$ cat config.mk
export PLATFORM = asap7
export DESIGN_NAME = qpu_ifu_fetch
export DESIGN_NICKNAME = d
export VERILOG_FILES = /design/src/rtl/qpu_ifu_pkg.sv /design/src/rtl/qpu_ifu_irq.sv /design/src/rtl/qpu_ifu_fetch.sv
export SDC_FILE = /design/constraint.sdc
export NUM_CORES = 1
export LEC_CHECK = 0
export BUFFER_PORTS_ARGS = -buffer_cell BUFx2_ASAP7_75t_R
export CAP_MARGIN = 20
export CORE_UTILIZATION = 60
export CORNER = TC
export DETAILED_ROUTE_END_ITERATION = 10
export GPL_ROUTABILITY_DRIVEN = 0
export PLACE_DENSITY = 0.85
export SLEW_MARGIN = 20
export SYNTH_ARGS = -nofsm -noshare
export SYNTH_HDL_FRONTEND = slang
export SYNTH_SLANG_ARGS = --single-unit
$ cat constraint.sdc
# times in ps, capacitances in fF
create_clock -name clk -period 460 [get_ports clk]
set_input_delay 23 -clock clk [delete_from_list [all_inputs] [get_ports clk]]
set_output_delay 23 -clock clk [all_outputs]
set_load 0.5 [all_outputs]
$ cat src/rtl/qpu_ifu_pkg.sv
// Shared types and constants for the QPU instruction-fetch stage.
// Entry widths follow `QPU_PC_SIZE / `QPU_INSTR_SIZE (defaulted here when not supplied).
`ifndef QPU_PC_SIZE
`define QPU_PC_SIZE 32
`endif
`ifndef QPU_INSTR_SIZE
`define QPU_INSTR_SIZE 32
`endif

package qpu_ifu_pkg;

  localparam int IFU_PC_W    = `QPU_PC_SIZE;
  localparam int IFU_INSTR_W = `QPU_INSTR_SIZE;
  localparam int IRQ_DEPTH   = 2;
  localparam int IR_ENTRY_W  = IFU_INSTR_W + IFU_PC_W + 1;

  localparam logic [6:0] QPU_OPC_BRANCH = 7'b1100011;

  typedef enum logic {
    FETCH  = 1'b0,
    HALTED = 1'b1
  } ifu_state_e;

  typedef struct packed {
    logic [IFU_INSTR_W-1:0] instr;
    logic [IFU_PC_W-1:0]    pc;
    logic                   prdt_taken;
  } ir_entry_t;

  // B-type immediate, bit 0 always zero; sign lives in bit 12.
  function automatic logic signed [12:0] branch_imm(input logic [31:0] instr);
    return {instr[31], instr[7], instr[30:25], instr[11:8], 1'b0};
  endfunction

endpackage

$ cat src/rtl/qpu_ifu_irq.sv
// Two-entry in-order IR queue with valid/ready read side and synchronous clear.
// When empty the read data holds the most recently popped entry.
module qpu_ifu_irq
  import qpu_ifu_pkg::*;
(
  input  logic                  clk,
  input  logic                  rst,
  input  logic                  clr,
  input  logic                  wr_en,
  input  logic [IR_ENTRY_W-1:0] wr_data,
  output logic                  rd_valid,
  input  logic                  rd_ready,
  output logic [IR_ENTRY_W-1:0] rd_data,
  output logic [1:0]            count
);

  ir_entry_t mem [IRQ_DEPTH];
  ir_entry_t last;
  logic      wptr;
  logic      rptr;
  logic      pop;
  logic      push;

  assign rd_valid = (count != 2'd0);
  assign pop      = rd_valid & rd_ready;
  assign push     = wr_en & ~clr;
  assign rd_data  = rd_valid ? mem[rptr] : last;

  always_ff @(posedge clk) begin
    if (rst) begin
      count <= 2'd0;
      wptr  <= 1'b0;
      rptr  <= 1'b0;
      last  <= '0;
    end else begin
      if (pop) last <= mem[rptr];
      if (clr) begin
        count <= 2'd0;
        wptr  <= 1'b0;
        rptr  <= 1'b0;
      end else begin
        count <= count + {1'b0, push} - {1'b0, pop};
        if (push) wptr <= ~wptr;
        if (pop)  rptr <= ~rptr;
      end
    end
  end

  always_ff @(posedge clk) begin
    if (push) mem[wptr] <= wr_data;
  end

endmodule

$ cat src/rtl/qpu_ifu_fetch.sv
// QPU instruction fetch / IR stage: sequential fetch, IR queue, flush and WFI halt.
// Define QPU_IFU_STATIC_BPU_EN for static backward-taken branch prediction. PC_SIZE must match `QPU_PC_SIZE.
module qpu_ifu_fetch
  import qpu_ifu_pkg::*;
#(
  parameter int                 PC_SIZE    = `QPU_PC_SIZE,
  parameter int                 INSTR_SIZE = `QPU_INSTR_SIZE,
  parameter logic [PC_SIZE-1:0] RESET_PC   = '0
) (
  input  logic                  clk,
  input  logic                  rst,
  output logic                  ifu_req_valid,
  output logic [PC_SIZE-1:0]    ifu_req_addr,
  input  logic                  ifu_rsp_valid,
  input  logic [INSTR_SIZE-1:0] ifu_rsp_instr,
  output logic                  ifu_o_valid,
  input  logic                  ifu_o_ready,
  output logic [INSTR_SIZE-1:0] ifu_o_instr,
  output logic [PC_SIZE-1:0]    ifu_o_pc,
  output logic                  ifu_o_prdt_taken,
  input  logic                  pipe_flush_req,
  input  logic [PC_SIZE-1:0]    pipe_flush_pc,
  input  logic                  halt_req,
  output logic                  halt_ack
);

  ifu_state_e         state;
  ifu_state_e         state_nxt;
  logic               outstanding;
  logic               flush_pend;
  logic [PC_SIZE-1:0] pc_q;
  logic [PC_SIZE-1:0] rsp_pc;
  logic [PC_SIZE-1:0] next_pc;
  logic               rsp_ok;
  logic               prdt_taken;
  logic               pop;
  logic               clr;
  logic [1:0]         q_count;
  logic [2:0]         occ;
  ir_entry_t          wr_entry;
  ir_entry_t          rd_entry;

  // A response counts only if we asked for it and no redirect is squashing it.
  assign rsp_ok = ifu_rsp_valid & outstanding & ~pipe_flush_req & ~flush_pend;

`ifdef QPU_IFU_STATIC_BPU_EN
  logic signed [12:0] bimm;
  assign bimm       = branch_imm(ifu_rsp_instr);
  assign prdt_taken = (ifu_rsp_instr[6:0] == QPU_OPC_BRANCH) & bimm[12];
  assign next_pc    = prdt_taken ? rsp_pc + PC_SIZE'(bimm) : rsp_pc + PC_SIZE'(4);
`else
  assign prdt_taken = 1'b0;
  assign next_pc    = rsp_pc + PC_SIZE'(4);
`endif

  assign ifu_req_addr = rsp_ok ? next_pc : pc_q;
  assign pop          = ifu_o_valid & ifu_o_ready;
  assign occ          = 3'(q_count) + 3'(outstanding) - 3'(pop);
  assign clr          = pipe_flush_req & (state == FETCH);

  always_comb begin
    state_nxt     = state;
    halt_ack      = 1'b0;
    ifu_req_valid = 1'b0;
    case (state)
      FETCH: begin
        ifu_req_valid = ~rst & ~halt_req & ~flush_pend & ~pipe_flush_req &
                        (occ < 3'(IRQ_DEPTH));
        if (halt_req & ~outstanding) state_nxt = HALTED;
      end
      HALTED: begin
        halt_ack = 1'b1;
        if (~halt_req) state_nxt = FETCH;
      end
      default: state_nxt = FETCH;
    endcase
  end

  // Request stage -> response stage
  always_ff @(posedge clk) begin
    if (rst) begin
      state       <= FETCH;
      outstanding <= 1'b0;
      flush_pend  <= 1'b0;
      pc_q        <= RESET_PC;
    end else begin
      state       <= state_nxt;
      outstanding <= ifu_req_valid;
      flush_pend  <= pipe_flush_req & ifu_req_valid;
      if (pipe_flush_req)
        pc_q <= pipe_flush_pc;
      else if (rsp_ok)
        pc_q <= next_pc;
    end
  end

  always_ff @(posedge clk) begin
    if (ifu_req_valid) rsp_pc <= ifu_req_addr;
  end

  // Response stage -> IR queue
  assign wr_entry = '{instr: ifu_rsp_instr, pc: rsp_pc, prdt_taken: prdt_taken};

  qpu_ifu_irq u_irq (
    .clk      (clk),
    .rst      (rst),
    .clr      (clr),
    .wr_en    (rsp_ok),
    .wr_data  (wr_entry),
    .rd_valid (ifu_o_valid),
    .rd_ready (ifu_o_ready),
    .rd_data  (rd_entry),
    .count    (q_count)
  );

  assign ifu_o_instr      = rd_entry.instr;
  assign ifu_o_pc         = rd_entry.pc;
  assign ifu_o_prdt_taken = rd_entry.prdt_taken;

endmodule

==> results of run 1 <==
worst max-delay path, stage by stage (launching register included):
cell and delay [ps]:
DFFHQNx1_ASAP7_75t_R 81, OR4x1_ASAP7_75t_R 50, OR4x1_ASAP7_75t_R 48, OR3x2_ASAP7_75t_R 46, OA211x2_ASAP7_75t_R 35, AO221x1_ASAP7_75t_R 39, BUFx2_ASAP7_75t_R 23
flip-flops by register name, indices dropped and copies added (netlist names), named ones only:
register	count
state	1
u_irq.wptr	1
u_irq.count	2
u_irq.rptr	1
u_irq.mem	128
outstanding	1
rsp_pc	32
u_irq.last	64
pc_q	32
logic make-up after synthesis:
family	after synthesis	share of synthesized area
and+or+nand+nor	464	0.226
AOI/OAI and AO/OA	458	0.259
DFF	263	0.423
buffers and inverters	217	0.0749
xor gates and xnor gates	18	0.0162
other	1	0.000241
per-stage QoR:
step	hold slack (ps)	total power, uW	util	area (um^2)
2_1_floorplan	31.2	1170	-	181
3_3_place_gp	49.2	1200	0.633	190
3_5_place_dp	49.8	1210	0.633	190
4_1_cts	0.463	1820	0.723	217
5_1_grt	0.0411	1890	0.730	219
6_report	4.15	1850	0.730	219
cell usage in the layout (no fill, tap or decap), types with 14 or more instances in the layout:
cell type,n
AOI21x1_ASAP7_75t_R,38
OR3x1_ASAP7_75t_R,18
OR4x1_ASAP7_75t_R,15
BUFx2_ASAP7_75t_R,417
OA21x2_ASAP7_75t_R,167
AND2x2_ASAP7_75t_R,52
AO21x1_ASAP7_75t_R,152
INVx1_ASAP7_75t_R,88
AND3x1_ASAP7_75t_R,44
OAI21x1_ASAP7_75t_R,14
OR2x2_ASAP7_75t_R,15
OA211x2_ASAP7_75t_R,77
DFFHQNx1_ASAP7_75t_R,250
BUFx3_ASAP7_75t_R,38
NOR2x1_ASAP7_75t_R,110
NAND2x1_ASAP7_75t_R,203
BUFx8_ASAP7_75t_R,28
how the worst min path moves through the flow:
| stage | to | startpoint | depth (start not counted) | slack (ps) |
|---|---|---|---|---|
| final | u_irq.count[1] | ifu_o_ready | 4 | 4 |
| after global routing | u_irq.count[1] | ifu_o_ready | 4 | 0.04 |
| after CTS | pc_q[10] | pipe_flush_pc[10] | 5 | 0.5 |
| after detailed placement | u_irq.mem[0][61] | ifu_rsp_instr[29] | 2 | 50 |
| after global placement | u_irq.mem[0][55] | ifu_rsp_instr[23] | 2 | 49 |
| after floorplan | u_irq.mem[0][32] | ifu_rsp_instr[0] | 1 | 31 |
metal layers:
layer,up-vias,wire [um],track usage
M1,5447,-,-
M2,7318,1370,0.274
M3,912,1830,0.250
M4,110,480,0.0365
M5,0,98,0.0213
M6,0,0,0
M7,-,0,0
where the power goes:
group / internal (uW) / total, uW / switching, uW
Sequential: 802 / 881 / 79.3
Clock: 327 / 573 / 245
Combinational: 240 / 392 / 151
timing repair:
action                     4_1_cts  5_1_grt
hold buffers                   246        0
setup buffers                    6       23
setup endpoints to repair       15        5
hold endpoints to repair       104        0
resized for setup                4       10
pin swaps                        1        5
gates cloned                     0        0
cell type report:
type | count | area, um^2 | area share
clock buffer | 52 | 8.05 | 0.0368
clock inverter | 4 | 0.292 | 0.00133
inverter | 89 | 3.91 | 0.0179
multi-input combinational | 940 | 90.8 | 0.415
sequential | 263 | 76.9 | 0.352
tap | 128 | 3.73 | 0.0171
tie | 1 | 0.0437 | 0.000200
timing repair buffer | 462 | 35.0 | 0.160
==> qor.yml, run 1 <==
net_total_in_the_final_layout: 1857
critPathArrivalTime_ps: 425
worst_ir_drop_vdd_mv: 3.24
endpoint_kind: "output pin"
worstReg2RegEnd: "rsp_pc[19]"
rsz0062_at_grt: "no"
antenna-diode-count: 0
final_critical_path_setup_slack_ps: 11.6
post-place-ws_ps: 73.7
route.vias.total: 13787
timing.reg2reg.worst_path_depth: 7
hpwl_um: 2200
port-buffer-count: 168
yosysTopAreaCellShare: 0.423
tns_ps: 0
area_growth_syn_to_layout_pct: 20.8
synth.yosys.warnings: 1
worst_setup_path_startpoint: "rsp_pc[24]"
status: "finished clean"
number_of_violations_reported_at_the_end_of_detailed_routing_iteration_0: 280
first_global_vias: 12904
grt_max_degree: 131
gr-total-overflow: 0
design.die.area_um2: 375
clk_latency_ps: 101
slew_at_the_pin_closest_to_its_max_slew_limit_ps: 246
synth_seq_cells: 263
tritoncts_num_sinks: 263
clk_pin_slew_worst_setup_hold_paths_ps: 17
yosys.cell_types.count: 32
route.detailed.drc: 0
worstPathMaxFanout: 7
power_density_cells_mw_per_mm2: 8440
cts_buffers: 30
achievable-frequency_mhz: 2230
postSynthCellCount: 1421
finalSetupViolCount: 0
drt-wirelength-per-cell_um: 1.95
cts_max_level: 1
timing.final.hold_violations: 0
post-synth-top-area-cell: "DFFHQNx1_ASAP7_75t_R"
route.final.wire_length_um: 3780
worst_clock_skew_ps: 8.25
synthTopCellsByArea: "DFFHQNx1_ASAP7_75t_R, NAND2x1_ASAP7_75t_R, OA21x2_ASAP7_75t_R"
final_cells: 1939
async_flop_share: 0
num_io_pins: 170
drv_cap: 0
worst-endpoint-required_ps: 437
num_rows: 64
avgViaCountPerCell: 7.11
p_leak_uw: 0.210
clk_path_buf_depth: 3
drive_gt1_frac: 0.477
synthesis.area_per_instance_um2: 0.127
worst_slew_margin: 0.231
worst_setup_path_start_kind: "flip-flop"
drt_pre_antenna_iters: 4
cts_tree: "built"
synth_top_flop_cell: "DFFHQNx1_ASAP7_75t_R"
grt_usage: 0.120
critical_path.reg2reg.startpoint: "u_irq.count[0]"
synthesis.nets: 1491
ant_nets: 0
yosysMostFrequentCell: "DFFHQNx1_ASAP7_75t_R"
crit_path_category: "reg2out"
dieHeight_um: 19.4
finalCriticalPeriod_ps: 448
cp_endpoint: "ifu_req_addr[31]"
finalCritPeriodShare: 0.975
coreArea_um2: 300
synth.top_cells.by_count: "DFFHQNx1_ASAP7_75t_R, NAND2x1_ASAP7_75t_R, OA21x2_ASAP7_75t_R"
fp.dieW_um: 19.4
drv_slew: 0
num-fill-cells: 1288
worst_hold_path_type: "in2reg"
placedCellCount: 1608
start_util: 0.605
reg2reg_setup_slack_ps: 102
synth_area_um2: 181
grt_first_pass_wirelength_um: 6010
clockRootBuffer: "BUFx4_ASAP7_75t_R"
sequential_fraction_of_the_synthesis_area: 0.423
(Power assumes the default switching activity.)
==> inputs of run 2 (changes only) <==
--- a/config.mk
+++ b/config.mk
@@ -5,6 +5,7 @@
 export SDC_FILE = /design/constraint.sdc
 export NUM_CORES = 1
 export LEC_CHECK = 0
+export ABC_AREA = 1
 export BUFFER_PORTS_ARGS = -buffer_cell BUFx2_ASAP7_75t_R
 export CAP_MARGIN = 20
 export CORE_UTILIZATION = 60
==> qor.yml, run 2 <==
status: "finished clean"
port-buffer-count: 168
grt_first_pass_wirelength_um: 6340
registers.top_by_ff_count: "u_irq.mem"
tns_ps: 0
avgViaCountPerCell: 6.99
p_leak_uw: 0.217
grt_max_degree: 70
post-synth-top-area-cell: "DFFHQNx1_ASAP7_75t_R"
net-switching-power_uw: 462
worst_ir_drop_vdd_mv: 2.35
postSynthCellCount: 1511
achievable-frequency_mhz: 2300
yosys.cell_types.count: 31
finalCriticalPeriod_ps: 434
synth_comb_area_leader: "compound AO/OA/AOI/OAI gates"
design.die.area_um2: 388
synth.yosys.warnings: 1
cts_tree: "built"
finalSetupViolCount: 0
slew_at_the_pin_closest_to_its_max_slew_limit_ps: 242
largest_register_ff_count: 128
first_global_vias: 13342
sequential_fraction_of_the_synthesis_area: 0.408
internal_power_uw: 1280
layout_commonest_cell: "BUFx2_ASAP7_75t_R"
clk_latency_ps: 102
tritoncts_num_sinks: 263
post-place-ws_ps: 139
clk_pin_slew_worst_setup_hold_paths_ps: 17
endpoint_kind: "output pin"
clk_path_buf_depth: 3
worstPathMaxFanout: 65
adder_cell_share_of_the_synthesized_area: 0
grt_usage: 0.121
synth_seq_cells: 263
synthesis.nets: 1581
synth_compound_area_frac: 0.257
drt_pre_antenna_iters: 4
route.final.wire_length_um: 3900
share_of_the_synthesized_netlist_area_taken_by_xor_and_xnor_gates: 0.0137
worst_hold_path_type: "in2reg"
gr-total-overflow: 0
cts_buffers: 30
start_util: 0.607
most-common-layout-cells: "BUFx2_ASAP7_75t_R, DFFHQNx1_ASAP7_75t_R, NOR2x1_ASAP7_75t_R"
area_growth_syn_to_layout_pct: 19.4
timing.final.hold_violations: 0
num-fill-cells: 1375
final_critical_path_setup_slack_ps: 26.1
yosysMostFrequentCell: "DFFHQNx1_ASAP7_75t_R"
worst_setup_path_start_kind: "flip-flop"
crit_path_category: "reg2out"
drv_slew: 0
worst-endpoint-required_ps: 437
drt-wirelength-per-cell_um: 1.92
yosysTopAreaCellShare: 0.408
clockRootBuffer: "BUFx4_ASAP7_75t_R"
net_total_in_the_final_layout: 1946
rsz0062_at_grt: "no"
synthesis.area_per_instance_um2: 0.125
worst_clock_skew_ps: 7.73
pwr-share-seq: 0.487
num_rows: 65
post_synth_and_or_nand_nor_area_fraction: 0.239
critPathArrivalTime_ps: 411
number_of_violations_reported_at_the_end_of_detailed_routing_iteration_0: 344
synth_top_flop_cell: "DFFHQNx1_ASAP7_75t_R"
async_flop_share: 0
cts.repair.resized: 0
netSwitchingFraction: 0.266
synthTopCellsByArea: "DFFHQNx1_ASAP7_75t_R, NOR2x1_ASAP7_75t_R, AO21x1_ASAP7_75t_R"
worst_slew_margin: 0.244
synth_area_um2: 188
coreArea_um2: 310
antenna-diode-count: 0
route.detailed.drc: 0
dieHeight_um: 19.7
num_io_pins: 170
hpwl_um: 2340
reg.largest.list: "u_irq.mem: 128 flops, u_irq.last: 64 flops"
clock_power_share: 0.326
finalCritPeriodShare: 0.943
synth.top_cells.by_count: "DFFHQNx1_ASAP7_75t_R, NOR2x1_ASAP7_75t_R, AO21x1_ASAP7_75t_R"
combPwrFrac: 0.187
ant_nets: 0
reg2reg_setup_slack_ps: 130
route.vias.total: 14183
drv_cap: 0
fp.dieW_um: 19.7
drive_gt1_frac: 0.395
cts_max_level: 1
power_density_cells_mw_per_mm2: 7740
[run 2: cell count changes after synthesis, sizes merged, moves of 11 or more]
cell | before | now
OR4 | 16 | 1
OR2 | 15 | 2
NAND2 | 203 | 164
OAI21 | 14 | 43
AOI21 | 38 | 58
NOR2 | 110 | 240
AO21 | 153 | 228
OA211 | 77 | 66
OR3 | 21 | 1
INV | 89 | 135
OA21 | 167 | 81
[run 2: critical path, stage by stage (launching register included)]
cell	delay (ps)
DFFHQNx1_ASAP7_75t_R	66
NOR2x2_ASAP7_75t_R	39
BUFx6f_ASAP7_75t_R	52
NOR2x1_ASAP7_75t_R	35
AOI21x1_ASAP7_75t_R	32
INVx1_ASAP7_75t_R	15
BUFx2_ASAP7_75t_R	21
[run 2: timing repair]
action / 4_1_cts / 5_1_grt
hold buffers: 266 / 0
setup buffers: 0 / 0
endpoints found under the hold margin: 101 / 0
endpoints found under the setup margin: 0 / 0
[run 2: kinds of logic (layout without fill, tap and decap cells)]
kind of cell	Yosys count	count (layout)
buffers and inverters	254	642
xor gates and xnor gates	16	16
and+or+nand+nor	496	496
other	1	1
DFF	263	263
AOI/OAI and AO/OA	481	481
[run 2: area by class of cell]
| class | instances | area, um^2 | share of cell area |
|---|---|---|---|
| Multi-Input combinational cell | 993 | 96.0 | 0.427 |
| Sequential cell | 263 | 76.7 | 0.341 |
| Timing Repair Buffer | 452 | 33.7 | 0.150 |
| Clock buffer | 51 | 7.89 | 0.0351 |
| Inverter | 135 | 6.21 | 0.0276 |
| Tap cell | 130 | 3.79 | 0.0169 |
| Clock inverter | 4 | 0.335 | 0.00149 |
| Tie cell | 1 | 0.0437 | 0.000195 |
[run 2: final timing paths]
path | start | end | cells past startpoint
worst min-delay path | ifu_o_ready | flip-flop | 6
worst max-delay path | outstanding | ifu_req_addr[29] | 6
worst max register to register | u_irq.wptr | u_irq.mem[1][57] | 5
worst min register to register | u_irq.mem[0][36] | u_irq.mem[0][36] | 2
[run 2: stage by stage]
stage	area [um^2]	hold WS, ps	total power [uW]	util	instances
5_1_grt	225	1.25	1780	0.725	2029
2_1_floorplan	188	29.6	1110	-	1511
4_1_cts	225	1.07	1730	0.725	2029
6_report	225	3.48	1740	0.725	2029
3_3_place_gp	197	49.0	1140	0.636	1708
3_5_place_dp	197	49.4	1150	0.636	1708
[run 2: power groups by stage]
stage / Clock (uW) / Sequential (uW) / Combinational (uW)
6_report: 567 / 847 / 325
5_1_grt: 589 / 850 / 341
4_1_cts: 568 / 847 / 319
3_5_place_dp: 0 / 869 / 281
3_3_place_gp: 0 / 867 / 278
2_1_floorplan: 0 / 841 / 271
[run 2: metal layers]
| layer | wire, um | vias up | track usage | share of wire |
|---|---|---|---|---|
| M7 | 0 | - | 0 | 0 |
| M6 | 0 | 0 | 0 | 0 |
| M5 | 97 | 0 | 0.0212 | 0.025 |
| M4 | 421 | 119 | 0.0249 | 0.11 |
| M3 | 1900 | 873 | 0.252 | 0.49 |
| M2 | 1480 | 7568 | 0.287 | 0.38 |
| M1 | - | 5623 | - | - |
